## src/rtl/hbus_arb_pkg.sv

```systemverilog
// Shared types and default sizes for the hart-to-L3 bus arbiter.
package hbus_arb_pkg;

  // Default hart count and bus line width.
  localparam int unsigned HBUS_HARTS = 4;
  localparam int unsigned HMEM_LINE  = 128;
  localparam int unsigned ADDR_W     = 64;

  // Arbiter FSM encodings.
  typedef enum logic [1:0] {
    ST_IDLE = 2'd0,
    ST_BUSY = 2'd1,
    ST_RESP = 2'd2
  } state_e;

endpackage

```

## src/rtl/hbus_arb_rr_pick.sv

```systemverilog
// Round-robin picker: first requester at or after ptr_i (wrapping) wins.
// Ports: req_i request vector, ptr_i search start, gnt_o one-hot grant,
//        any_o high when any request is present.
module rr_pick #(
  parameter int unsigned N  = 4,
  parameter int unsigned IW = (N > 1) ? $clog2(N) : 1
) (
  input  logic [N-1:0]  req_i,
  input  logic [IW-1:0] ptr_i,
  output logic [N-1:0]  gnt_o,
  output logic          any_o
);

  logic [IW-1:0] idx;
  logic          found;

  // Walk N positions starting at the pointer; first hit is granted.
  always_comb begin
    gnt_o = '0;
    found = 1'b0;
    idx   = '0;
    for (int unsigned i = 0; i < N; i++) begin
      idx = IW'((32'(ptr_i) + i) % N);
      if (!found && req_i[idx]) begin
        gnt_o[idx] = 1'b1;
        found      = 1'b1;
      end
    end
    any_o = found;
  end

endmodule

```

## src/rtl/hbus_arb.sv

```systemverilog
// Arbitrates HARTS hart L2 ports onto a single L3 line bus.
// Each hart owns a one-entry write-through buffer; writes win over reads
// within a hart, harts are served round-robin, one L3 transaction at a time.
// Ports:
//   clk, rst_n               clock, async active-low reset
//   h_addr/h_rd/h_wr         per-hart address, read level, write pulse
//   h_data_out               per-hart write line (valid with h_wr)
//   h_data_in/h_dv           broadcast read line, per-hart read valid
//   inv/inv_addr             invalidate pulse to the other harts on a write
//   wb_ovf                   sticky per-hart write-buffer overflow
//   m_addr/m_rd/m_wr         L3 request
//   m_data_out/m_data_in     L3 write/read line
//   m_dv                     L3 completion
module hbus_arb
  import hbus_arb_pkg::*;
#(
  parameter int unsigned HARTS = HBUS_HARTS,
  parameter int unsigned LINE  = HMEM_LINE
) (
  input  logic                    clk,
  input  logic                    rst_n,
  input  logic [ADDR_W*HARTS-1:0] h_addr,
  input  logic [HARTS-1:0]        h_rd,
  input  logic [HARTS-1:0]        h_wr,
  input  logic [LINE*HARTS-1:0]   h_data_out,
  output logic [LINE-1:0]         h_data_in,
  output logic [HARTS-1:0]        h_dv,
  output logic [HARTS-1:0]        inv,
  output logic [ADDR_W-1:0]       inv_addr,
  output logic [HARTS-1:0]        wb_ovf,
  output logic [ADDR_W-1:0]       m_addr,
  output logic                    m_rd,
  output logic                    m_wr,
  output logic [LINE-1:0]         m_data_out,
  input  logic [LINE-1:0]         m_data_in,
  input  logic                    m_dv
);

  localparam int unsigned IW = (HARTS > 1) ? $clog2(HARTS) : 1;

  state_e            state_q, state_d;
  logic [IW-1:0]     ptr_q, ptr_d;
  logic [IW-1:0]     gnt_q, gnt_d;
  logic              wr_op_q, wr_op_d;

  logic [HARTS-1:0]  wb_v_q;
  logic [HARTS-1:0]  wb_ovf_q;
  logic [ADDR_W-1:0] wb_addr_q [HARTS];
  logic [LINE-1:0]   wb_line_q [HARTS];

  logic [LINE-1:0]   h_data_in_q, h_data_in_d;
  logic [HARTS-1:0]  h_dv_q, h_dv_d;
  logic [HARTS-1:0]  inv_q, inv_d;
  logic [ADDR_W-1:0] inv_addr_q, inv_addr_d;
  logic [ADDR_W-1:0] m_addr_q, m_addr_d;
  logic              m_rd_q, m_rd_d;
  logic              m_wr_q, m_wr_d;
  logic [LINE-1:0]   m_data_out_q, m_data_out_d;

  logic [ADDR_W-1:0] h_addr_a [HARTS];
  logic [HARTS-1:0]  req_c;
  logic [HARTS-1:0]  pick_gnt;
  logic              pick_any;
  logic [IW-1:0]     pick_idx;
  logic              wb_done_c;

  // Unpack per-hart addresses.
  always_comb begin
    for (int unsigned k = 0; k < HARTS; k++) begin
      h_addr_a[k] = h_addr[k*ADDR_W +: ADDR_W];
    end
  end

  assign req_c     = wb_v_q | h_rd;
  assign wb_done_c = (state_q == ST_BUSY) && wr_op_q && m_dv;

  rr_pick #(
    .N  (HARTS),
    .IW (IW)
  ) u_pick (
    .req_i (req_c),
    .ptr_i (ptr_q),
    .gnt_o (pick_gnt),
    .any_o (pick_any)
  );

  // One-hot grant to index.
  always_comb begin
    pick_idx = '0;
    for (int unsigned k = 0; k < HARTS; k++) begin
      if (pick_gnt[k]) pick_idx = IW'(k);
    end
  end

  // Next-state and registered-output logic.
  always_comb begin
    state_d      = state_q;
    ptr_d        = ptr_q;
    gnt_d        = gnt_q;
    wr_op_d      = wr_op_q;
    h_data_in_d  = h_data_in_q;
    h_dv_d       = '0;
    inv_d        = '0;
    inv_addr_d   = inv_addr_q;
    m_addr_d     = m_addr_q;
    m_rd_d       = m_rd_q;
    m_wr_d       = m_wr_q;
    m_data_out_d = m_data_out_q;
    unique case (state_q)
      ST_IDLE: begin
        if (pick_any) begin
          state_d = ST_BUSY;
          gnt_d   = pick_idx;
          ptr_d   = (pick_idx == IW'(HARTS - 1)) ? '0 : pick_idx + IW'(1);
          wr_op_d = wb_v_q[pick_idx];
          if (wb_v_q[pick_idx]) begin
            m_wr_d       = 1'b1;
            m_addr_d     = wb_addr_q[pick_idx];
            m_data_out_d = wb_line_q[pick_idx];
            inv_d        = ~pick_gnt;
            inv_addr_d   = wb_addr_q[pick_idx];
          end else begin
            m_rd_d   = 1'b1;
            m_addr_d = h_addr_a[pick_idx];
          end
        end
      end
      ST_BUSY: begin
        if (m_dv) begin
          m_rd_d = 1'b0;
          m_wr_d = 1'b0;
          if (wr_op_q) begin
            state_d = ST_IDLE;
          end else begin
            h_data_in_d = m_data_in;
            // A hart that dropped its read while waiting loses the line.
            if (h_rd[gnt_q]) begin
              state_d       = ST_RESP;
              h_dv_d[gnt_q] = 1'b1;
            end else begin
              state_d = ST_IDLE;
            end
          end
        end
      end
      ST_RESP: begin
        if (h_rd[gnt_q]) h_dv_d[gnt_q] = 1'b1;
        else             state_d       = ST_IDLE;
      end
      default: state_d = ST_IDLE;
    endcase
  end

  // FSM and output registers.
  always_ff @(posedge clk or negedge rst_n) begin
    if (!rst_n) begin
      state_q      <= ST_IDLE;
      ptr_q        <= '0;
      gnt_q        <= '0;
      wr_op_q      <= 1'b0;
      h_data_in_q  <= '0;
      h_dv_q       <= '0;
      inv_q        <= '0;
      inv_addr_q   <= '0;
      m_addr_q     <= '0;
      m_rd_q       <= 1'b0;
      m_wr_q       <= 1'b0;
      m_data_out_q <= '0;
    end else begin
      state_q      <= state_d;
      ptr_q        <= ptr_d;
      gnt_q        <= gnt_d;
      wr_op_q      <= wr_op_d;
      h_data_in_q  <= h_data_in_d;
      h_dv_q       <= h_dv_d;
      inv_q        <= inv_d;
      inv_addr_q   <= inv_addr_d;
      m_addr_q     <= m_addr_d;
      m_rd_q       <= m_rd_d;
      m_wr_q       <= m_wr_d;
      m_data_out_q <= m_data_out_d;
    end
  end

  // Write-buffer control: a new write always lands; it only counts as an
  // overflow if the old entry is not retiring in the same cycle.
  always_ff @(posedge clk or negedge rst_n) begin
    if (!rst_n) begin
      wb_v_q   <= '0;
      wb_ovf_q <= '0;
    end else begin
      for (int unsigned k = 0; k < HARTS; k++) begin
        if (h_wr[k]) begin
          wb_v_q[k] <= 1'b1;
          if (wb_v_q[k] && !(wb_done_c && (gnt_q == IW'(k)))) wb_ovf_q[k] <= 1'b1;
        end else if (wb_done_c && (gnt_q == IW'(k))) begin
          wb_v_q[k] <= 1'b0;
        end
      end
    end
  end

  // Write-buffer payload; qualified by wb_v_q so no reset needed.
  always_ff @(posedge clk) begin
    for (int unsigned k = 0; k < HARTS; k++) begin
      if (h_wr[k]) begin
        wb_addr_q[k] <= h_addr_a[k];
        wb_line_q[k] <= h_data_out[k*LINE +: LINE];
      end
    end
  end

  assign h_data_in  = h_data_in_q;
  assign h_dv       = h_dv_q;
  assign inv        = inv_q;
  assign inv_addr   = inv_addr_q;
  assign wb_ovf     = wb_ovf_q;
  assign m_addr     = m_addr_q;
  assign m_rd       = m_rd_q;
  assign m_wr       = m_wr_q;
  assign m_data_out = m_data_out_q;

endmodule
```

## config.mk

```make
export PLATFORM = asap7
export DESIGN_NAME = hbus_arb
export DESIGN_NICKNAME = d
export VERILOG_FILES = /design/src/rtl/hbus_arb_pkg.sv /design/src/rtl/hbus_arb_rr_pick.sv /design/src/rtl/hbus_arb.sv
export SDC_FILE = /design/constraint.sdc
export NUM_CORES = 1
export LEC_CHECK = 0
export BUFFER_PORTS_ARGS = -buffer_cell BUFx2_ASAP7_75t_R
export CORE_AREA = 0.8 0.8 43.6 43.8
export CORNER = TC
export DETAILED_ROUTE_END_ITERATION = 7
export DIE_AREA = 0 0 44.4 44.6
export GPL_TIMING_DRIVEN = 0
export PLACE_DENSITY = 0.66
export SYNTH_ARGS = -nofsm -noshare
export SYNTH_HDL_FRONTEND = slang
export SYNTH_SLANG_ARGS = --single-unit
```

## constraint.sdc

```tcl
# times in ps, capacitances in fF
create_clock -name clk -period 965 [get_ports clk]
set_clock_uncertainty 20 [all_clocks]
set_input_delay 193 -clock clk [delete_from_list [all_inputs] [get_ports clk]]
set_output_delay 193 -clock clk [all_outputs]
set_load 5 [all_outputs]
```

## asap7_excerpts/config.mk

```make
# From asap7/config.mk (excerpt)
# A value set with ?= is a default, which the design's own settings replace.
export DONT_USE_CELLS          = *x1p*_ASAP7* *xp*_ASAP7*
export DONT_USE_CELLS          += SDF* ICG*
export IO_PLACER_H             ?= M4
export IO_PLACER_V             ?= M5
export MIN_ROUTING_LAYER       ?= M2
export MIN_CLK_ROUTING_LAYER   ?= M4
export MAX_ROUTING_LAYER       ?= M7
```

## asap7_excerpts/tech.lef

```lef
# From asap7/lef/asap7_tech_1x_201209.lef (excerpt)
LAYER M2
  TYPE ROUTING ;
  DIRECTION HORIZONTAL ;
  WIDTH 0.018 ;
  PITCH 0.045 0.036 ;
END M2
LAYER M3
  TYPE ROUTING ;
  DIRECTION VERTICAL ;
  PITCH 0.036 ;
  WIDTH 0.018 ;
END M3
LAYER M4
  TYPE ROUTING ;
  DIRECTION HORIZONTAL ;
  PITCH 0.048 ;
  WIDTH 0.024 ;
END M4
LAYER M5
  TYPE ROUTING ;
  DIRECTION VERTICAL ;
  PITCH 0.048 ;
  WIDTH 0.024 ;
END M5
LAYER M6
  TYPE ROUTING ;
  DIRECTION HORIZONTAL ;
  PITCH 0.064 ;
  WIDTH 0.032 ;
END M6
LAYER M7
  TYPE ROUTING ;
  DIRECTION VERTICAL ;
  PITCH 0.064 ;
  WIDTH 0.032 ;
  TYPE ROUTING ;
  DIRECTION VERTICAL ;
END M7
# From asap7/lef/asap7sc7p5t_28_R_1x_220121a.lef (excerpt)
SITE asap7sc7p5t
  CLASS CORE ;
  SIZE 0.054 BY 0.270 ;
END asap7sc7p5t
```

## asap7_excerpts/setRC.tcl

```tcl
# From asap7/setRC.tcl (excerpt)
# Resistance in kohm and capacitance in fF, per um of wire. Final timing uses extracted values instead.
set_layer_rc -layer M2 -resistance 4.62311E-02 -capacitance 1.84542E-01
set_layer_rc -layer M3 -resistance 3.63251E-02 -capacitance 1.53955E-01
set_layer_rc -layer M4 -resistance 2.03083E-02 -capacitance 1.89434E-01
set_layer_rc -layer M5 -resistance 1.93005E-02 -capacitance 1.71593E-01
set_layer_rc -layer M6 -resistance 1.18619E-02 -capacitance 1.76146E-01
set_layer_rc -layer M7 -resistance 1.25311E-02 -capacitance 1.47030E-01
set_wire_rc -signal -resistance 3.23151E-02 -capacitance 1.73323E-01
set_wire_rc -clock -resistance 5.13971E-02 -capacitance 1.44549E-01
```

## asap7_excerpts/cells.lib

```liberty
/* Excerpt of the cell library that the flow read, with its values unchanged. Cells: for some kinds
   of gate, the type with the most total area after synthesis (run 1). It also covers part of the
   worst setup path after layout (run 1). Delay tables are given for some arcs of that path, cut to
   the rows and columns near its slews and loads. The other tables are samples, cut to their first
   index points. Units and nominal conditions, the same in each file, are given once. Other cells,
   attributes and tables are omitted. */
/* asap7/lib/NLDM/asap7sc7p5t_AO_RVT_TT_nldm_211120.lib.gz */
library (asap7sc7p5t_AO_RVT_TT_nldm_211120) {
  delay_model : table_lookup;
  capacitive_load_unit (1,ff);
  leakage_power_unit : "1pW";
  time_unit : "1ps";
  voltage_unit : "1V";
  input_threshold_pct_fall : 50;
  input_threshold_pct_rise : 50;
  nom_temperature : 25;
  nom_voltage : 0.7;
  output_threshold_pct_fall : 50;
  output_threshold_pct_rise : 50;
  slew_lower_threshold_pct_fall : 10;
  slew_lower_threshold_pct_rise : 10;
  slew_upper_threshold_pct_fall : 90;
  slew_upper_threshold_pct_rise : 90;
  operating_conditions (PVT_0P7V_25C) {
    process : 1;
    temperature : 25;
    voltage : 0.7;
  }
  cell (AO21x1_ASAP7_75t_R) {
    area : 0.08748;
    leakage_power () {
      value : 121.333;
    }
    pin (Y) {
      direction : output;
      function : "(A1 * A2) + (B)";
      max_capacitance : 46.08;
    }
    pin (A1) {
      direction : input;
      capacitance : 0.556025;
      rise_capacitance : 0.556025;
      fall_capacitance : 0.547479;
    }
    pin (A2) {
      direction : input;
      capacitance : 0.57002;
      rise_capacitance : 0.57002;
      fall_capacitance : 0.56961;
    }
    pin (B) {
      direction : input;
      capacitance : 0.570737;
      rise_capacitance : 0.56451;
      fall_capacitance : 0.570737;
    }
  }
}
/* asap7/lib/NLDM/asap7sc7p5t_INVBUF_RVT_TT_nldm_220122.lib.gz */
library (asap7sc7p5t_INVBUF_RVT_TT_nldm_211120) {
  lu_table_template (delay_template_7x7_x1) {
    variable_1 : input_net_transition;
    variable_2 : total_output_net_capacitance;
  }
  cell (BUFx2_ASAP7_75t_R) {
    area : 0.0729;
    pin (Y) {
      direction : output;
      function : "A";
      max_capacitance : 92.16;
      timing () {
        related_pin : "A";
        timing_sense : positive_unate;
        timing_type : combinational;
        cell_rise (delay_template_7x7_x1) {
          index_1 ("20, 40, 80");
          index_2 ("2.88, 5.76, 11.52, 23.04");
          values ( \
            "25.515, 31.5351, 43.0399, 65.9169", \
            "31.04, 37.1229, 48.6769, 71.4952", \
            "38.488, 44.615, 56.2311, 79.1033" \
          );
        }
      }
    }
    pin (A) {
      direction : input;
      capacitance : 0.534279;
      rise_capacitance : 0.534279;
      fall_capacitance : 0.53423;
    }
  }
  cell (INVx1_ASAP7_75t_R) {
    area : 0.04374;
    pin (Y) {
      direction : output;
      function : "!A";
      max_capacitance : 46.08;
      timing () {
        related_pin : "A";
        timing_sense : negative_unate;
        timing_type : combinational;
        cell_rise (delay_template_7x7_x1) {
          index_1 ("10, 20, 40");
          index_2 ("1.44, 2.88, 5.76");
          values ( \
            "11.6159, 17.3129, 28.738", \
            "15.2686, 21.1646, 32.4575", \
            "20.6986, 28.2361, 39.9619" \
          );
        }
      }
    }
    pin (A) {
      direction : input;
      capacitance : 0.619928;
      rise_capacitance : 0.619928;
      fall_capacitance : 0.619647;
    }
  }
}
/* asap7/lib/NLDM/asap7sc7p5t_OA_RVT_TT_nldm_211120.lib.gz */
library (asap7sc7p5t_OA_RVT_TT_nldm_211120) {
  lu_table_template (delay_template_7x7_x1) {
    variable_1 : input_net_transition;
    variable_2 : total_output_net_capacitance;
  }
  cell (OA21x2_ASAP7_75t_R) {
    area : 0.10206;
    pin (Y) {
      direction : output;
      function : "(A1 * B) + (A2 * B)";
      max_capacitance : 92.16;
      timing () {
        related_pin : "A1";
        timing_sense : positive_unate;
        timing_type : combinational;
        cell_rise (delay_template_7x7_x1) {
          index_1 ("20, 40, 80");
          index_2 ("2.88, 5.76");
          values ( \
            "29.4723, 35.859", \
            "35.1185, 41.488", \
            "42.889, 49.3248" \
          );
        }
      }
    }
    pin (A1) {
      direction : input;
      capacitance : 0.554684;
      rise_capacitance : 0.547145;
      fall_capacitance : 0.554684;
    }
    pin (A2) {
      direction : input;
      capacitance : 0.584891;
      rise_capacitance : 0.583924;
      fall_capacitance : 0.584891;
    }
    pin (B) {
      direction : input;
      capacitance : 0.572654;
      rise_capacitance : 0.572654;
      fall_capacitance : 0.565111;
    }
  }
  cell (OA31x2_ASAP7_75t_R) {
    area : 0.2187;
    leakage_power () {
      value : 191.122;
    }
    pin (Y) {
      direction : output;
      function : "(A1 * B1) + (A2 * B1) + (A3 * B1)";
      max_capacitance : 92.16;
    }
    pin (A1) {
      direction : input;
      capacitance : 0.881756;
      rise_capacitance : 0.865563;
      fall_capacitance : 0.881756;
    }
    pin (A2) {
      direction : input;
      capacitance : 0.886317;
      rise_capacitance : 0.871746;
      fall_capacitance : 0.886317;
    }
    pin (A3) {
      direction : input;
      capacitance : 1.06364;
      rise_capacitance : 1.06364;
      fall_capacitance : 1.06217;
    }
    pin (B1) {
      direction : input;
      capacitance : 0.5018;
      rise_capacitance : 0.5018;
      fall_capacitance : 0.494049;
    }
  }
}
/* asap7/lib/NLDM/asap7sc7p5t_SEQ_RVT_TT_nldm_220123.lib */
library (asap7sc7p5t_SEQ_RVT_TT_nldm_220123) {
  power_lut_template (passive_power_template_7x1) {
    variable_1 : input_transition_time;
  }
  cell (DFFHQNx1_ASAP7_75t_R) {
    area : 0.2916;
    leakage_power () {
      value : 229.737;
    }
    pin (QN) {
      direction : output;
      function : "IQN";
      max_capacitance : 46.08;
    }
    pin (CLK) {
      direction : input;
      capacitance : 0.474736;
      rise_capacitance : 0.474467;
      fall_capacitance : 0.474736;
      internal_power () {
        when : "(!D * !QN)";
        fall_power (passive_power_template_7x1) {
          index_1 ("5, 10, 20");
          values ( \
            "0.573837, 0.570405, 0.564506" \
          );
        }
      }
    }
    pin (D) {
      direction : input;
      capacitance : 0.558822;
      rise_capacitance : 0.558822;
      fall_capacitance : 0.555706;
    }
    ff (IQN,IQNN) {
      clocked_on : "CLK";
      next_state : "!D";
    }
  }
}
/* asap7/lib/NLDM/asap7sc7p5t_SIMPLE_RVT_TT_nldm_211120.lib.gz */
library (asap7sc7p5t_SIMPLE_RVT_TT_nldm_211120) {
  lu_table_template (delay_template_7x7_x1) {
    variable_1 : input_net_transition;
    variable_2 : total_output_net_capacitance;
  }
  cell (AND2x2_ASAP7_75t_R) {
    area : 0.08748;
    pin (Y) {
      direction : output;
      function : "(A * B)";
      max_capacitance : 92.16;
      timing () {
        related_pin : "B";
        timing_sense : positive_unate;
        timing_type : combinational;
        cell_rise (delay_template_7x7_x1) {
          index_1 ("10, 20, 40, 80");
          index_2 ("2.88, 5.76, 11.52");
          values ( \
            "24.6474, 30.9179, 42.684", \
            "27.6689, 33.958, 45.7099", \
            "32.8519, 39.2134, 50.9233", \
            "39.6315, 46.0417, 57.8838" \
          );
        }
      }
    }
    pin (A) {
      direction : input;
      capacitance : 0.483326;
      rise_capacitance : 0.483326;
      fall_capacitance : 0.470103;
    }
    pin (B) {
      direction : input;
      capacitance : 0.526322;
      rise_capacitance : 0.526025;
      fall_capacitance : 0.526322;
    }
  }
  cell (NOR2x1_ASAP7_75t_R) {
    area : 0.08748;
    leakage_power () {
      value : 82.0628;
    }
    pin (Y) {
      direction : output;
      function : "(!A * !B)";
      max_capacitance : 46.08;
    }
    pin (A) {
      direction : input;
      capacitance : 1.00136;
      rise_capacitance : 0.963743;
      fall_capacitance : 1.00136;
    }
    pin (B) {
      direction : input;
      capacitance : 1.01718;
      rise_capacitance : 1.01718;
      fall_capacitance : 1.01471;
    }
  }
}
```

=== The excerpt's cells in the synthesized netlist (run 1) ===
{| class="wikitable"
|+ Instances and area
! library cell !! count !! total area (µm²)
|-
| DFFHQNx1 || 768 || 223.949
|-
| AO21x1 || 1232 || 107.775
|-
| NOR2x1 || 776 || 67.884
|-
| OA31x2 || 256 || 55.987
|-
| BUFx2 || 487 || 35.502
|-
| INVx1 || 539 || 23.576
|-
| OA21x2 || 73 || 7.450
|-
| AND2x2 || 78 || 6.823
|-
| types not in the excerpt (24) || 1562 || 284.354
|-
| total || 5771 || 813.302
|}

=== Slew, load and delay along the final worst setup path (run 1) ===
Extracted parasitics: loads include the wires, and delays are computed at the effective capacitance, not at the whole load.

* Kind: in2reg
* Input arrival: 193.0 ps

{| class="wikitable"
|+ Arcs
! library cell !! timing arc !! transitions !! input wire delay (ps) !! input slew (ps) !! fanout !! load capacitance (fF) !! cell delay (ps) !! output arrival (ps)
|-
| BUFx2 || A->Y || fall->fall || 0.7 || 2.2 || 4 || 3.90 || 22.1 || 215.8
|-
| INVx1 || A->Y || fall->rise || 0.8 || 18.8 || 2 || 1.76 || 16.1 || 232.7
|-
| AND2x2 || B->Y || rise->rise || 0.1 || 20.2 || 4 || 3.99 || 29.8 || 262.7
|-
| OA222x2 || A2->Y || rise->rise || 0.7 || 24.1 || 1 || 0.68 || 36.1 || 299.4
|-
| BUFx3 || A->Y || rise->rise || 0.0 || 12.2 || 7 || 8.72 || 28.0 || 327.5
|-
| AND3x1 || C->Y || rise->rise || 0.9 || 31.1 || 2 || 1.81 || 33.0 || 361.4
|-
| OA21x2 || A1->Y || rise->rise || 0.1 || 23.4 || 5 || 5.63 || 35.9 || 397.4
|-
| BUFx3 || A->Y || rise->rise || 1.6 || 31.6 || 10 || 19.10 || 45.0 || 444.0
|-
| BUFx2 || A->Y || rise->rise || 7.1 || 68.1 || 10 || 8.16 || 46.4 || 497.5
|-
| OA211x2 || A2->Y || rise->rise || 0.4 || 42.6 || 1 || 2.01 || 37.6 || 535.5
|-
| OA31x2 || A3->Y || rise->rise || 0.4 || 17.4 || 1 || 0.62 || 26.4 || 562.3
|}

* Arrival: 562.3 ps
* Data required time: 1017.4 ps
* Setup slack: 455.1 ps

==> flow_summary.html, run 1 <==
<table>
<tr><th>Metric</th><th>Value</th></tr>
<tr><th colspan="2">Outcome</th></tr>
<tr><td>Status</td><td>finished clean</td></tr>
<tr><th colspan="2">Setup path</th></tr>
<tr><td>Crit path buf inv count</td><td>5</td></tr>
<tr><td>Worst-path maximum fanout</td><td>10</td></tr>
<tr><td>Critical path class</td><td>input pin to flop</td></tr>
<tr><td>Cell family contributing the most delay on the critical path</td><td>buffers and inverters</td></tr>
<tr><td>CP required</td><td>1017 ps</td></tr>
<tr><td>Arrival time of the worst setup path</td><td>562 ps</td></tr>
<tr><td>Largest stage delay on the critical path</td><td>46 ps</td></tr>
<tr><td>Category of the worst setup path launch point</td><td>input pin</td></tr>
<tr><td>CP Cell Sequence</td><td>BUFx2, INVx1, AND2x2, OA222x2, BUFx3, AND3x1, OA21x2, BUFx3, BUFx2, OA211x2, OA31x2</td></tr>
<tr><td>Standard cell with the maximum stage delay on the critical path</td><td>BUFx2_ASAP7_75t_R</td></tr>
<tr><td>Sort of element at the end of the critical path</td><td>flop</td></tr>
<tr><th colspan="2">Yosys</th></tr>
<tr><td>Count of distinct cell types in the synthesized netlist</td><td>32</td></tr>
<tr><td>Complex-gate fraction of the synthesized area</td><td>0.301</td></tr>
<tr><td>Main combinational cell family by area after synthesis</td><td>compound AO/OA/AOI/OAI gates</td></tr>
<tr><td>Yosys warning total</td><td>1</td></tr>
<tr><td>Post-Syn Area</td><td>813 µm²</td></tr>
<tr><td>Post-synthesis register bit count</td><td>1,177</td></tr>
<tr><td>Simple-gate portion of the synthesized area</td><td>0.152</td></tr>
<tr><td>Adder-Cell Fraction of Synth Area</td><td>0</td></tr>
<tr><td>Area share of xor/xnor cells in the synthesized design</td><td>0</td></tr>
<tr><td>Sequential area share after synthesis</td><td>0.466</td></tr>
<tr><td>Cells after Synth</td><td>5,771</td></tr>
<tr><td>Syn Area/Cell</td><td>0.141 µm²</td></tr>
<tr><th colspan="2">Final layout</th></tr>
<tr><td>Area growth from synthesis to layout</td><td>20.1%</td></tr>
<tr><td>Non-Filler Cell Area, Final</td><td>977 µm²</td></tr>
<tr><td>Antenna diode count</td><td>0</td></tr>
<tr><td>Combined area of the multi-input logic cells</td><td>368 µm²</td></tr>
<tr><td>Count of placed standard cells in the final layout, fillers left out</td><td>8,004</td></tr>
<tr><td>Most common cell after layout, fill and taps aside</td><td>BUFx2_ASAP7_75t_R</td></tr>
<tr><td>Layout fillers</td><td>9,734</td></tr>
<tr><td>Nets</td><td>8,460</td></tr>
<tr><td>Ratio of cells with drive above 1 in the final layout</td><td>0.358</td></tr>
<tr><td>Commonest cells after routing, fill and taps aside</td><td>BUFx2_ASAP7_75t_R (1,793), AO21x1_ASAP7_75t_R (1,232), NOR2x1_ASAP7_75t_R (776)</td></tr>
<tr><td>Area occupied by registers</td><td>379 µm²</td></tr>
<tr><td>Util after Layout</td><td>0.532</td></tr>
<tr><th colspan="2">Placed design</th></tr>
<tr><td>Placement-stage worst setup slack</td><td>368 ps</td></tr>
<tr><td>Cells after DPL</td><td>7,882</td></tr>
<tr><td>Post-DP Area</td><td>940 µm²</td></tr>
<tr><td>Count of buffers from port buffering</td><td>1,300</td></tr>
<tr><td>Gp weighted congestion</td><td>0.630</td></tr>
<tr><td>DP Wirelength</td><td>22,800 µm</td></tr>
<tr><th colspan="2">GRT</th></tr>
<tr><td>Total GRT Usage</td><td>0.167</td></tr>
<tr><td>M3 usage</td><td>0.321</td></tr>
<tr><td>Pin count of the biggest net entering global routing</td><td>88</td></tr>
<tr><td>Global-route wire length before repair</td><td>39,200 µm</td></tr>
<tr><td>Gr busiest metal</td><td>M2</td></tr>
<tr><td>M4 Track Usage GR</td><td>0.0808</td></tr>
<tr><td>M2 track utilization from global routing</td><td>0.356</td></tr>
<tr><td>Vias in the first global route</td><td>57,900</td></tr>
<tr><td>Total global routing overflow</td><td>0</td></tr>
<tr><th colspan="2">CTS</th></tr>
<tr><td>Clock slew seen by the registers of the worst setup and hold paths</td><td>17 ps</td></tr>
<tr><td>Number of sinks handled by clock tree synthesis</td><td>1,177</td></tr>
<tr><td>Htree depth</td><td>3</td></tr>
<tr><td>Inserted Clock Buffers</td><td>67</td></tr>
<tr><td>Clock network latency to the later pin of the worst-skew pair</td><td>100 ps</td></tr>
<tr><td>Number of setup buffers added after CTS</td><td>0</td></tr>
<tr><td>Longest Clk Path Bufs</td><td>3</td></tr>
<tr><td>Post-cts repair resize count</td><td>0</td></tr>
<tr><td>Clock Tree Root</td><td>BUFx16f_ASAP7_75t_R</td></tr>
<tr><td>Clock tree from TritonCTS</td><td>built</td></tr>
<tr><td>Hold bufs inserted after CTS</td><td>0</td></tr>
<tr><th colspan="2">Floorplan</th></tr>
<tr><td>Die Outline Area</td><td>1980 µm²</td></tr>
<tr><td>Site Rows</td><td>159</td></tr>
<tr><td>Die Width</td><td>44.4 µm</td></tr>
<tr><td>Starting density of the core</td><td>0.443</td></tr>
<tr><td>Area of the core</td><td>1840 µm²</td></tr>
<tr><td>Count of boundary I/O pins</td><td>1,305</td></tr>
<tr><td>Die height</td><td>44.6 µm</td></tr>
<tr><th colspan="2">Timing</th></tr>
<tr><td>Normalized max-slew margin</td><td>0.246</td></tr>
<tr><td>Min Clock Period, post-route</td><td>510 ps</td></tr>
<tr><td>Setup repair after global routing missed its margin</td><td>false</td></tr>
<tr><td>Setup violators final</td><td>0</td></tr>
<tr><td>Post-route fraction of the period consumed by the critical path</td><td>0.528</td></tr>
<tr><td>Slew at the pin closest to its max-slew limit</td><td>241 ps</td></tr>
<tr><td>Setup slack after layout</td><td>455 ps</td></tr>
<tr><td>Final-report hold violation count</td><td>0</td></tr>
<tr><td>Final-report max-slew violation count</td><td>0</td></tr>
<tr><td>Achievable frequency</td><td>1960 MHz</td></tr>
<tr><td>Final worst hold slack</td><td>39.4 ps</td></tr>
<tr><th colspan="2">Pwr</th></tr>
<tr><td>Peak supply drop</td><td>3.82 mV</td></tr>
<tr><td>Static Leakage</td><td>0.735 µW</td></tr>
<tr><td>Power density over cell area</td><td>7510 nW/µm²</td></tr>
<tr><th colspan="2">Detailed routing</th></tr>
<tr><td>Routed WL per cell</td><td>3.59 µm</td></tr>
<tr><td>First-pass detailed-route iteration total</td><td>5</td></tr>
<tr><td>Drt first-iter violations</td><td>1,583</td></tr>
<tr><td>Post-detailed-route via-to-cell ratio</td><td>8.19</td></tr>
<tr><td>Antenna Violating Nets Remaining</td><td>0</td></tr>
<tr><td>Overall routed net length</td><td>28,800 µm</td></tr>
<tr><td>DRC errors left</td><td>0</td></tr>
<tr><td>Via count of the routed design</td><td>65,500</td></tr>
<tr><th colspan="2">Job</th></tr>
<tr><td>Number of maximum-capacitance constraint violations</td><td>0</td></tr>
<tr><th colspan="2">Min path</th></tr>
<tr><td>Classification of the worst-slack hold path</td><td>flop to flop</td></tr>
</table>
==> metal layers <==
metal	vias up	wire length [µm]
M5	8	1960
M7	-	4
M1	23200	-
M6	4	1
M4	1035	4550
M2	35800	9310
M3	5502	12900
==> synth_stat cells <==
| cell type | n | area share |
|---|---|---|
| OA31x2_ASAP7_75t_R | 256 | 0.069 |
| OR2x2_ASAP7_75t_R | 4 | 0.00043 |
| NAND2x2_ASAP7_75t_R | 1 | 0.00018 |
| OR3x1_ASAP7_75t_R | 70 | 0.0075 |
| TIEHIx1_ASAP7_75t_R | 1 | 0.000054 |
| INVx2_ASAP7_75t_R | 2 | 0.00014 |
| NOR2x1_ASAP7_75t_R | 776 | 0.083 |
| AND4x1_ASAP7_75t_R | 67 | 0.0084 |
| AND3x1_ASAP7_75t_R | 326 | 0.035 |
| AO32x1_ASAP7_75t_R | 2 | 0.00029 |
| BUFx3_ASAP7_75t_R | 64 | 0.0069 |
| OR4x1_ASAP7_75t_R | 1 | 0.00013 |
| AND2x2_ASAP7_75t_R | 78 | 0.0084 |
| AO221x1_ASAP7_75t_R | 1 | 0.00018 |
| OAI21x1_ASAP7_75t_R | 68 | 0.0098 |
| BUFx6f_ASAP7_75t_R | 5 | 0.00090 |
| BUFx2_ASAP7_75t_R | 487 | 0.044 |
| AO21x1_ASAP7_75t_R | 1232 | 0.13 |
| OA21x2_ASAP7_75t_R | 73 | 0.0092 |
| AND2x4_ASAP7_75t_R | 1 | 0.00018 |
| AOI21x1_ASAP7_75t_R | 134 | 0.019 |
| OA211x2_ASAP7_75t_R | 67 | 0.0096 |
| AOI22x1_ASAP7_75t_R | 3 | 0.00054 |
| NAND2x1_ASAP7_75t_R | 74 | 0.0080 |
| AOI211x1_ASAP7_75t_R | 1 | 0.00022 |
| AO222x2_ASAP7_75t_R | 129 | 0.028 |
| OA33x2_ASAP7_75t_R | 128 | 0.023 |
| OA222x2_ASAP7_75t_R | 1 | 0.00022 |
| BUFx4f_ASAP7_75t_R | 3 | 0.00043 |
| DFFHQNx1_ASAP7_75t_R | 768 | 0.28 |
| INVx1_ASAP7_75t_R | 539 | 0.029 |
| DFFASRHQNx1_ASAP7_75t_R | 409 | 0.19 |
==> layout make-up <==
type	count	area share
flip-flops and latches	1177	0.388
multi-input cells	3493	0.377
repair buffers	1305	0.0994
plain buffers	559	0.0432
clock buffers	99	0.0351
inverters	541	0.0243
tie cells	409	0.0183
well taps	398	0.0119
clock inverters	23	0.00246
==> path summary, 6_finish.rpt <==
kind                                           start                          to  slack (ps)  cells past startpoint
worst max-delay path                         h_rd[1]      m_addr[26]$_DFFE_PN0P_         455                     11
worst min-delay path                m_rd$_DFFE_PN0P_            m_rd$_DFFE_PN0P_          39                      1
worst max register to register  ptr_q[1]$_DFFE_PN0P_      m_addr[26]$_DFFE_PN0P_         496                     10
worst min register to register      m_rd$_DFFE_PN0P_            m_rd$_DFFE_PN0P_          39                      1
max in group asynchronous                      rst_n  m_data_out[86]$_DFFE_PN0P_         551                      5
min in group asynchronous                      rst_n    inv_addr[32]$_DFFE_PN0P_          80                      1
==> power by group <==
part           leakage [µW]  internal (µW)  total, µW  switching (µW)
registers             0.249           1900       2090             183
logic                 0.429           1690       3910            2220
clock network        0.0572            802       1340             542
==> registers in the layout (all words and copies together) (netlist names) <==
| register | count |
|---|---|
| wb_addr_q | 256 |
| gnt_q | 2 |
| h_dv | 4 |
| wb_v_q | 4 |
| m_addr | 64 |
| m_data_out | 128 |
| wb_line_q | 512 |
| m_wr | 1 |
| m_rd | 1 |
| wr_op_q | 1 |
| h_data_in | 128 |
| state_q | 2 |
| inv_addr | 64 |
| inv | 4 |
| wb_ovf | 4 |
| ptr_q | 2 |
==> kinds of logic (layout without fill, tap and decap cells) <==
| kind of cell | after synthesis | count (layout) |
|---|---|---|
| simple gates | 1398 | 1398 |
| other cells | 1 | 409 |
| compound gates | 2095 | 2095 |
| buf+inv | 1100 | 2527 |
| flops | 1177 | 1177 |
==> metrics by stage <==
step	setup TNS, ps	power [µW]
2_1_floorplan	0	5110
3_3_place_gp	-22923	5980
3_5_place_dp	0	6000
4_1_cts	0	7320
5_1_grt	0	7520
6_report	0	7340
Power figures use the tool's default switching activity.
==> inputs of run 2 (changes only) <==
- CORE_AREA: 0.8 0.8 43.6 43.8 -> 0.8 0.8 43.3 43.5
- DIE_AREA: 0 0 44.4 44.6 -> 0 0 44.1 44.3
- PLACE_DENSITY: 0.66 -> 0.69
- clock period: 965 -> 450 ps (I/O delays scaled with it)
==> flow_summary.html, run 2 (synthesized netlist as in run 1, its figures left out) <==
<table>
<tr><th>Metric</th><th>Value</th></tr>
<tr><th colspan="2">Outcome</th></tr>
<tr><td>Status</td><td>finished clean</td></tr>
<tr><th colspan="2">Placed design</th></tr>
<tr><td>Gp weighted congestion</td><td>0.626</td></tr>
<tr><td>Placement-stage worst setup slack</td><td>-41.2 ps</td></tr>
<tr><td>Cells after DPL</td><td>7,880</td></tr>
<tr><td>DP Wirelength</td><td>22,700 µm</td></tr>
<tr><td>Count of buffers from port buffering</td><td>1,300</td></tr>
<tr><th colspan="2">CTS</th></tr>
<tr><td>Htree depth</td><td>3</td></tr>
<tr><td>Longest Clk Path Bufs</td><td>3</td></tr>
<tr><td>Clock Tree Root</td><td>BUFx16f_ASAP7_75t_R</td></tr>
<tr><td>Clock tree from TritonCTS</td><td>built</td></tr>
<tr><td>Clock network latency to the later pin of the worst-skew pair</td><td>102 ps</td></tr>
<tr><td>Inserted Clock Buffers</td><td>67</td></tr>
<tr><td>Number of sinks handled by clock tree synthesis</td><td>1,177</td></tr>
<tr><td>Clock slew seen by the registers of the worst setup and hold paths</td><td>21 ps</td></tr>
<tr><th colspan="2">GRT</th></tr>
<tr><td>Total GRT Usage</td><td>0.176</td></tr>
<tr><td>M4 Track Usage GR</td><td>0.0654</td></tr>
<tr><td>M2 track utilization from global routing</td><td>0.380</td></tr>
<tr><td>Gr busiest metal</td><td>M2</td></tr>
<tr><td>Vias in the first global route</td><td>66,000</td></tr>
<tr><td>Total global routing overflow</td><td>0</td></tr>
<tr><td>Global-route wire length before repair</td><td>41,700 µm</td></tr>
<tr><td>Pin count of the biggest net entering global routing</td><td>88</td></tr>
<tr><td>M3 usage</td><td>0.365</td></tr>
<tr><th colspan="2">Detailed routing</th></tr>
<tr><td>Routed WL per cell</td><td>3.17 µm</td></tr>
<tr><td>Drt first-iter violations</td><td>1,824</td></tr>
<tr><td>Overall routed net length</td><td>29,900 µm</td></tr>
<tr><td>Post-detailed-route via-to-cell ratio</td><td>7.79</td></tr>
<tr><td>Routed length on M3</td><td>14,300 µm</td></tr>
<tr><td>First-pass detailed-route iteration total</td><td>6</td></tr>
<tr><td>Wire length the detailed router placed on M2</td><td>9430 µm</td></tr>
<tr><td>Via count of the routed design</td><td>73,500</td></tr>
<tr><td>DRC errors left</td><td>0</td></tr>
<tr><td>Length of routed M4 wiring</td><td>4630 µm</td></tr>
<tr><td>Antenna Violating Nets Remaining</td><td>0</td></tr>
<tr><th colspan="2">Timing</th></tr>
<tr><td>Post-route fraction of the period consumed by the critical path</td><td>0.999</td></tr>
<tr><td>Final-report max-slew violation count</td><td>0</td></tr>
<tr><td>Setup repair after global routing missed its margin</td><td>true</td></tr>
<tr><td>Normalized max-slew margin</td><td>0.263</td></tr>
<tr><td>Final worst hold slack</td><td>10.6 ps</td></tr>
<tr><td>Final-report hold violation count</td><td>0</td></tr>
<tr><td>Setup violators final</td><td>0</td></tr>
<tr><td>Setup slack after layout</td><td>0.522 ps</td></tr>
<tr><td>Achievable frequency</td><td>2220 MHz</td></tr>
<tr><td>Min Clock Period, post-route</td><td>449 ps</td></tr>
<tr><td>Slew at the pin closest to its max-slew limit</td><td>236 ps</td></tr>
<tr><th colspan="2">Setup path</th></tr>
<tr><td>Arrival time of the worst setup path</td><td>502 ps</td></tr>
<tr><td>Sort of element at the end of the critical path</td><td>flop</td></tr>
<tr><td>Worst-path maximum fanout</td><td>10</td></tr>
<tr><td>Critical path class</td><td>flop to flop</td></tr>
<tr><td>CP required</td><td>503 ps</td></tr>
<tr><td>Category of the worst setup path launch point</td><td>flop</td></tr>
<tr><th colspan="2">Final layout</th></tr>
<tr><td>Nets</td><td>9,888</td></tr>
<tr><td>Regs by FF count</td><td>wb_line_q x512, wb_addr_q x256</td></tr>
<tr><td>Antenna diode count</td><td>0</td></tr>
<tr><td>Max FFs per register</td><td>512</td></tr>
<tr><td>Util after Layout</td><td>0.597</td></tr>
<tr><td>Ratio of cells with drive above 1 in the final layout</td><td>0.460</td></tr>
<tr><td>Most common cell after layout, fill and taps aside</td><td>BUFx2_ASAP7_75t_R</td></tr>
<tr><td>Area growth from synthesis to layout</td><td>32.9%</td></tr>
<tr><td>Largest register by flop count</td><td>wb_line_q</td></tr>
<tr><td>Commonest cells after routing, fill and taps aside</td><td>BUFx2_ASAP7_75t_R (3,194), AO21x1_ASAP7_75t_R (1,232), NOR2x1_ASAP7_75t_R (776)</td></tr>
<tr><td>Count of placed standard cells in the final layout, fillers left out</td><td>9,430</td></tr>
<tr><td>Layout fillers</td><td>8,817</td></tr>
<tr><th colspan="2">Floorplan</th></tr>
<tr><td>Count of boundary I/O pins</td><td>1,305</td></tr>
<tr><td>Site Rows</td><td>158</td></tr>
<tr><td>Area of the core</td><td>1810 µm²</td></tr>
<tr><td>Die height</td><td>44.3 µm</td></tr>
<tr><td>Starting density of the core</td><td>0.449</td></tr>
<tr><td>Die Outline Area</td><td>1950 µm²</td></tr>
<tr><td>Die Width</td><td>44.1 µm</td></tr>
<tr><th colspan="2">Min path</th></tr>
<tr><td>Classification of the worst-slack hold path</td><td>input pin to flop</td></tr>
<tr><th colspan="2">Job</th></tr>
<tr><td>Number of maximum-capacitance constraint violations</td><td>0</td></tr>
<tr><th colspan="2">Pwr</th></tr>
<tr><td>Peak supply drop</td><td>7.87 mV</td></tr>
<tr><td>Power density over cell area</td><td>14,800 nW/µm²</td></tr>
<tr><td>Static Leakage</td><td>0.833 µW</td></tr>
</table>
## run 2: cell types whose count changed in the layout (fill, tap and decap cells not counted), moves of 2 or more
| cell | delta |
|---|---|
| BUFx2_ASAP7_75t_R | +1401 |
| BUFx3_ASAP7_75t_R | +21 |
| BUFx4f_ASAP7_75t_R | +16 |
| BUFx10_ASAP7_75t_R | -6 |
| INVx8_ASAP7_75t_R | +4 |
| INVx3_ASAP7_75t_R | -3 |
| INVx4_ASAP7_75t_R | -3 |
| BUFx5_ASAP7_75t_R | +2 |
## run 2: worst paths after layout
check                                      from                          to  slack [ps]  cells past startpoint
max reg2reg                ptr_q[1]$_DFFE_PN0P_      m_addr[29]$_DFFE_PN0P_         0.5                     11
max                        ptr_q[1]$_DFFE_PN0P_      m_addr[29]$_DFFE_PN0P_         0.5                     11
min                             h_data_out[350]  wb_line_q[2][94]$_DFFE_PP_          11                      3
min reg2reg                    m_wr$_DFFE_PN0P_            m_wr$_DFFE_PN0P_          39                      1
min in group asynchronous                 rst_n    inv_addr[17]$_DFFE_PN0P_          11                      3
max in group asynchronous                 rst_n  m_data_out[88]$_DFFE_PN0P_         204                      4
## run 2: area by class of cell
| class | instances | area (µm²) | share of cell area |
|---|---|---|---|
| buffer | 559 | 42.7 | 0.0395 |
| inverter | 541 | 23.7 | 0.0219 |
| sequential | 1177 | 379 | 0.351 |
| timing repair buffer | 2733 | 201 | 0.186 |
| tap | 396 | 11.5 | 0.0107 |
| multi-input combinational | 3493 | 368 | 0.341 |
| tie | 409 | 17.9 | 0.0165 |
| clock inverter | 20 | 2.77 | 0.00256 |
| clock buffer | 102 | 33.6 | 0.0311 |
## run 2: what timing repair did
action	4_1_cts	5_1_grt
hold buffers	1418	0
resized for setup	3	26
setup buffers	0	10
pin swaps	1	2
setup endpoints to repair	40	239
gates cloned	0	0
endpoints found under the hold margin	923	0
## run 2: worst max-delay path: stages (launching register included)
cell                     delay, ps
DFFASRHQNx1_ASAP7_75t_R         72
BUFx6f_ASAP7_75t_R              30
NOR2x1_ASAP7_75t_R              18
OA21x2_ASAP7_75t_R              27
AOI22x1_ASAP7_75t_R             26
NAND2x2_ASAP7_75t_R             32
AO32x1_ASAP7_75t_R              32
BUFx3_ASAP7_75t_R               28
BUFx6f_ASAP7_75t_R              29
BUFx3_ASAP7_75t_R               37
OA211x2_ASAP7_75t_R             33
OA31x2_ASAP7_75t_R              25
## run 2: through the flow
stage          total power (µW)  TNS [ps]  cell area (µm²)
2_1_floorplan             11000         0              831
3_3_place_gp              12800   -191245              937
3_5_place_dp              12900     -6875              940
4_1_cts                   15900     -32.9             1080
5_1_grt                   16400      -187             1080
6_report                  16000         0             1080
## run 2: report_power, final
part | switching (µW) | total, µW | internal, µW
clock | 1170 | 2850 | 1680
combinational | 4860 | 8670 | 3800
sequential | 398 | 4480 | 4080
total | 6430 | 16000 | 9570
## run 2: per-layer routing
layer / vias up / share of wire
M7: - / 0.00077
M6: 8 / 0.00023
M5: 18 / 0.050
M4: 1097 / 0.15
M3: 6917 / 0.48
M2: 39400 / 0.32
M1: 26000 / -
==> inputs of run 3 (changes only) <==
- CELL_PAD_IN_SITES_DETAIL_PLACEMENT: default -> 0
- CELL_PAD_IN_SITES_GLOBAL_PLACEMENT: default -> 1
- CORE_AREA: 0.8 0.8 43.3 43.5 -> default
- CORE_MARGIN: default -> 0.75
- CORE_UTILIZATION: default -> 40
- DIE_AREA: 0 0 44.1 44.3 -> default
- PLACE_DENSITY: 0.69 -> 0.76
==> flow_summary.html, run 3 (synthesized netlist as in run 1, its figures left out) <==
<table>
<tr><th>Metric</th><th>Value</th></tr>
<tr><th colspan="2">Outcome</th></tr>
<tr><td>Status</td><td>finished clean</td></tr>
<tr><th colspan="2">Setup path</th></tr>
<tr><td>Arrival time of the worst setup path</td><td>504 ps</td></tr>
<tr><td>Cell family contributing the most delay on the critical path</td><td>compound AO/OA/AOI/OAI gates</td></tr>
<tr><td>Reg2reg setup slack</td><td>2 ps</td></tr>
<tr><td>Category of the worst setup path launch point</td><td>flop</td></tr>
<tr><td>CP Cell Sequence</td><td>BUFx6f, NOR2x1, OA21x2, AOI22x1, NAND2x2, AO32x1, BUFx3, BUFx6f, BUFx3, OA211x2, OA31x2</td></tr>
<tr><td>CP required</td><td>506 ps</td></tr>
<tr><td>Largest stage delay on the critical path</td><td>71 ps</td></tr>
<tr><td>Crit path buf inv count</td><td>4</td></tr>
<tr><td>Standard cell with the maximum stage delay on the critical path</td><td>DFFASRHQNx1_ASAP7_75t_R</td></tr>
<tr><td>Critical path class</td><td>flop to flop</td></tr>
<tr><td>Worst-path maximum fanout</td><td>10</td></tr>
<tr><td>Sort of element at the end of the critical path</td><td>flop</td></tr>
<tr><th colspan="2">GRT</th></tr>
<tr><td>Pin count of the biggest net entering global routing</td><td>93</td></tr>
<tr><td>Total GRT Usage</td><td>0.163</td></tr>
<tr><td>Total global routing overflow</td><td>0</td></tr>
<tr><td>Global-route wire length before repair</td><td>42,500 µm</td></tr>
<tr><td>Vias in the first global route</td><td>66,400</td></tr>
<tr><th colspan="2">Floorplan</th></tr>
<tr><td>Starting density of the core</td><td>0.403</td></tr>
<tr><td>Count of boundary I/O pins</td><td>1,305</td></tr>
<tr><td>Area of the core</td><td>2020 µm²</td></tr>
<tr><td>Die Width</td><td>46.6 µm</td></tr>
<tr><td>Die height</td><td>46.6 µm</td></tr>
<tr><td>Site Rows</td><td>166</td></tr>
<tr><td>Die Outline Area</td><td>2170 µm²</td></tr>
<tr><th colspan="2">Final layout</th></tr>
<tr><td>Regs by FF count</td><td>wb_line_q x512, wb_addr_q x256</td></tr>
<tr><td>Nets</td><td>10,100</td></tr>
<tr><td>Non-Filler Cell Area, Final</td><td>1100 µm²</td></tr>
<tr><td>Area growth from synthesis to layout</td><td>34.9%</td></tr>
<tr><td>Antenna diode count</td><td>0</td></tr>
<tr><td>Most common cell after layout, fill and taps aside</td><td>BUFx2_ASAP7_75t_R</td></tr>
<tr><td>Commonest cells after routing, fill and taps aside</td><td>BUFx2_ASAP7_75t_R (3,358), AO21x1_ASAP7_75t_R (1,232), NOR2x1_ASAP7_75t_R (776)</td></tr>
<tr><td>Ratio of cells with drive above 1 in the final layout</td><td>0.470</td></tr>
<tr><td>Max FFs per register</td><td>512</td></tr>
<tr><td>Largest register by flop count</td><td>wb_line_q</td></tr>
<tr><th colspan="2">Timing</th></tr>
<tr><td>Final TNS setup</td><td>0 ps</td></tr>
<tr><td>Slew at the pin closest to its max-slew limit</td><td>294 ps</td></tr>
<tr><td>Post-route fraction of the period consumed by the critical path</td><td>0.995</td></tr>
<tr><td>Achievable frequency</td><td>2230 MHz</td></tr>
<tr><td>Setup repair after global routing missed its margin</td><td>true</td></tr>
<tr><td>Normalized max-slew margin</td><td>0.0807</td></tr>
<tr><td>Min Clock Period, post-route</td><td>448 ps</td></tr>
<tr><td>Final-report hold violation count</td><td>0</td></tr>
<tr><td>Final-report max-slew violation count</td><td>0</td></tr>
<tr><td>Setup violators final</td><td>0</td></tr>
<tr><th colspan="2">Job</th></tr>
<tr><td>Number of maximum-capacitance constraint violations</td><td>0</td></tr>
<tr><th colspan="2">Pwr</th></tr>
<tr><td>Peak supply drop</td><td>5.35 mV</td></tr>
<tr><td>Power density over cell area</td><td>14,800 nW/µm²</td></tr>
<tr><td>Static Leakage</td><td>0.850 µW</td></tr>
<tr><th colspan="2">CTS</th></tr>
<tr><td>Clock slew seen by the registers of the worst setup and hold paths</td><td>18 ps</td></tr>
<tr><td>Clock tree from TritonCTS</td><td>built</td></tr>
<tr><td>Clock network latency to the later pin of the worst-skew pair</td><td>99 ps</td></tr>
<tr><td>Htree depth</td><td>3</td></tr>
<tr><td>Longest Clk Path Bufs</td><td>3</td></tr>
<tr><td>Inserted Clock Buffers</td><td>68</td></tr>
<tr><td>Number of sinks handled by clock tree synthesis</td><td>1,177</td></tr>
<tr><td>Clock Tree Root</td><td>BUFx16f_ASAP7_75t_R</td></tr>
<tr><th colspan="2">Detailed routing</th></tr>
<tr><td>Overall routed net length</td><td>30,800 µm</td></tr>
<tr><td>First-pass detailed-route iteration total</td><td>5</td></tr>
<tr><td>Post-detailed-route via-to-cell ratio</td><td>7.66</td></tr>
<tr><td>Antenna Violating Nets Remaining</td><td>0</td></tr>
<tr><td>Routed WL per cell</td><td>3.20 µm</td></tr>
<tr><td>Drt first-iter violations</td><td>1,835</td></tr>
<tr><td>DRC errors left</td><td>0</td></tr>
<tr><td>Via count of the routed design</td><td>73,700</td></tr>
<tr><th colspan="2">Placed design</th></tr>
<tr><td>Count of buffers from port buffering</td><td>1,300</td></tr>
<tr><td>DP Wirelength</td><td>23,500 µm</td></tr>
<tr><td>Gp weighted congestion</td><td>0.635</td></tr>
<tr><td>Post-DP Area</td><td>940 µm²</td></tr>
<tr><th colspan="2">Min path</th></tr>
<tr><td>Classification of the worst-slack hold path</td><td>input pin to flop</td></tr>
</table>
==> run 3: cell count changes in the layout (fill, tap and decap cells not counted), sizes merged <==
cell     previous run  this run
CKINVDC             3         4
INV               558       553
BUF              3394      3569
==> run 3: worst reg2reg max path, stage by stage, from the launching register on <==
cell and delay (ps):
DFFASRHQNx1_ASAP7_75t_R 71, BUFx6f_ASAP7_75t_R 29, NOR2x1_ASAP7_75t_R 17, OA21x2_ASAP7_75t_R 27, AOI22x1_ASAP7_75t_R 26, NAND2x2_ASAP7_75t_R 35, AO32x1_ASAP7_75t_R 31, BUFx3_ASAP7_75t_R 25
BUFx6f_ASAP7_75t_R 29, BUFx3_ASAP7_75t_R 55, OA211x2_ASAP7_75t_R 34, OA31x2_ASAP7_75t_R 26
==> run 3: final timing paths <==
check / start / to / cells after the start
worst max-delay path: ptr_q[1]$_DFFE_PN0P_ / m_addr[19]$_DFFE_PN0P_ / 11
worst min-delay path: h_addr[127] / wb_addr_q[1][63]$_DFFE_PP_ / 3
worst max register to register: ptr_q[1]$_DFFE_PN0P_ / m_addr[19]$_DFFE_PN0P_ / 11
worst min register to register: m_wr$_DFFE_PN0P_ / m_wr$_DFFE_PN0P_ / 1
max in group asynchronous: rst_n / m_data_out[78]$_DFFE_PN0P_ / 5
min in group asynchronous: rst_n / m_addr[31]$_DFFE_PN0P_ / 4
==> run 3: routing by layer <==
| metal | GRT usage | part of all wire | up-vias | wire length, µm |
|---|---|---|---|---|
| M1 | - | - | 26300 | - |
| M2 | 0.359 | 0.33 | 39900 | 10300 |
| M3 | 0.328 | 0.47 | 6320 | 14400 |
| M4 | 0.0630 | 0.14 | 1089 | 4400 |
| M5 | 0.0513 | 0.055 | 22 | 1680 |
| M6 | 0.000803 | 0.00075 | 6 | 23 |
| M7 | 0.000433 | 0.00029 | - | 9 |
==> run 3: cell type report <==
| cell class | count | area [µm²] |
|---|---|---|
| Fill cell | 10400 | 921 |
| Sequential cell | 1177 | 379 |
| Multi-Input combinational cell | 3493 | 368 |
| Timing Repair Buffer | 2900 | 214 |
| Buffer | 559 | 43.9 |
| Clock buffer | 110 | 35.9 |
| Inverter | 541 | 23.7 |
| Tie cell | 409 | 17.9 |
| Tap cell | 416 | 12.1 |
| Clock inverter | 16 | 2.58 |
==> run 3: through the flow <==
step	hold slack [ps]	util	total power (µW)	instances	setup WS, ps
2_1_floorplan	36.4	-	11000	6179	52.6
3_3_place_gp	38.7	0.465	12900	7895	-508
3_5_place_dp	39.1	0.466	12900	7900	-41.3
4_1_cts	0.0629	0.542	16100	9605	0.153
5_1_grt	5.28	0.544	16600	9621	-5.86
6_report	13.0	0.544	16200	9621	2.36
==> run 3: repair_timing <==
action	in CTS	in global routing
hold endpoints to repair	940	0
cloned	0	5
hold buffers	1578	0
endpoints found under the setup margin	57	216
resized for setup	4	62
pin swaps	1	2
setup buffers	1	11
==> run 3: report_power, final <==
part	total [µW]	internal (µW)	switching [µW]	leakage, µW
combinational	8790	3880	4900	0.542
clock	2970	1780	1180	0.0594
sequential	4480	4080	397	0.249
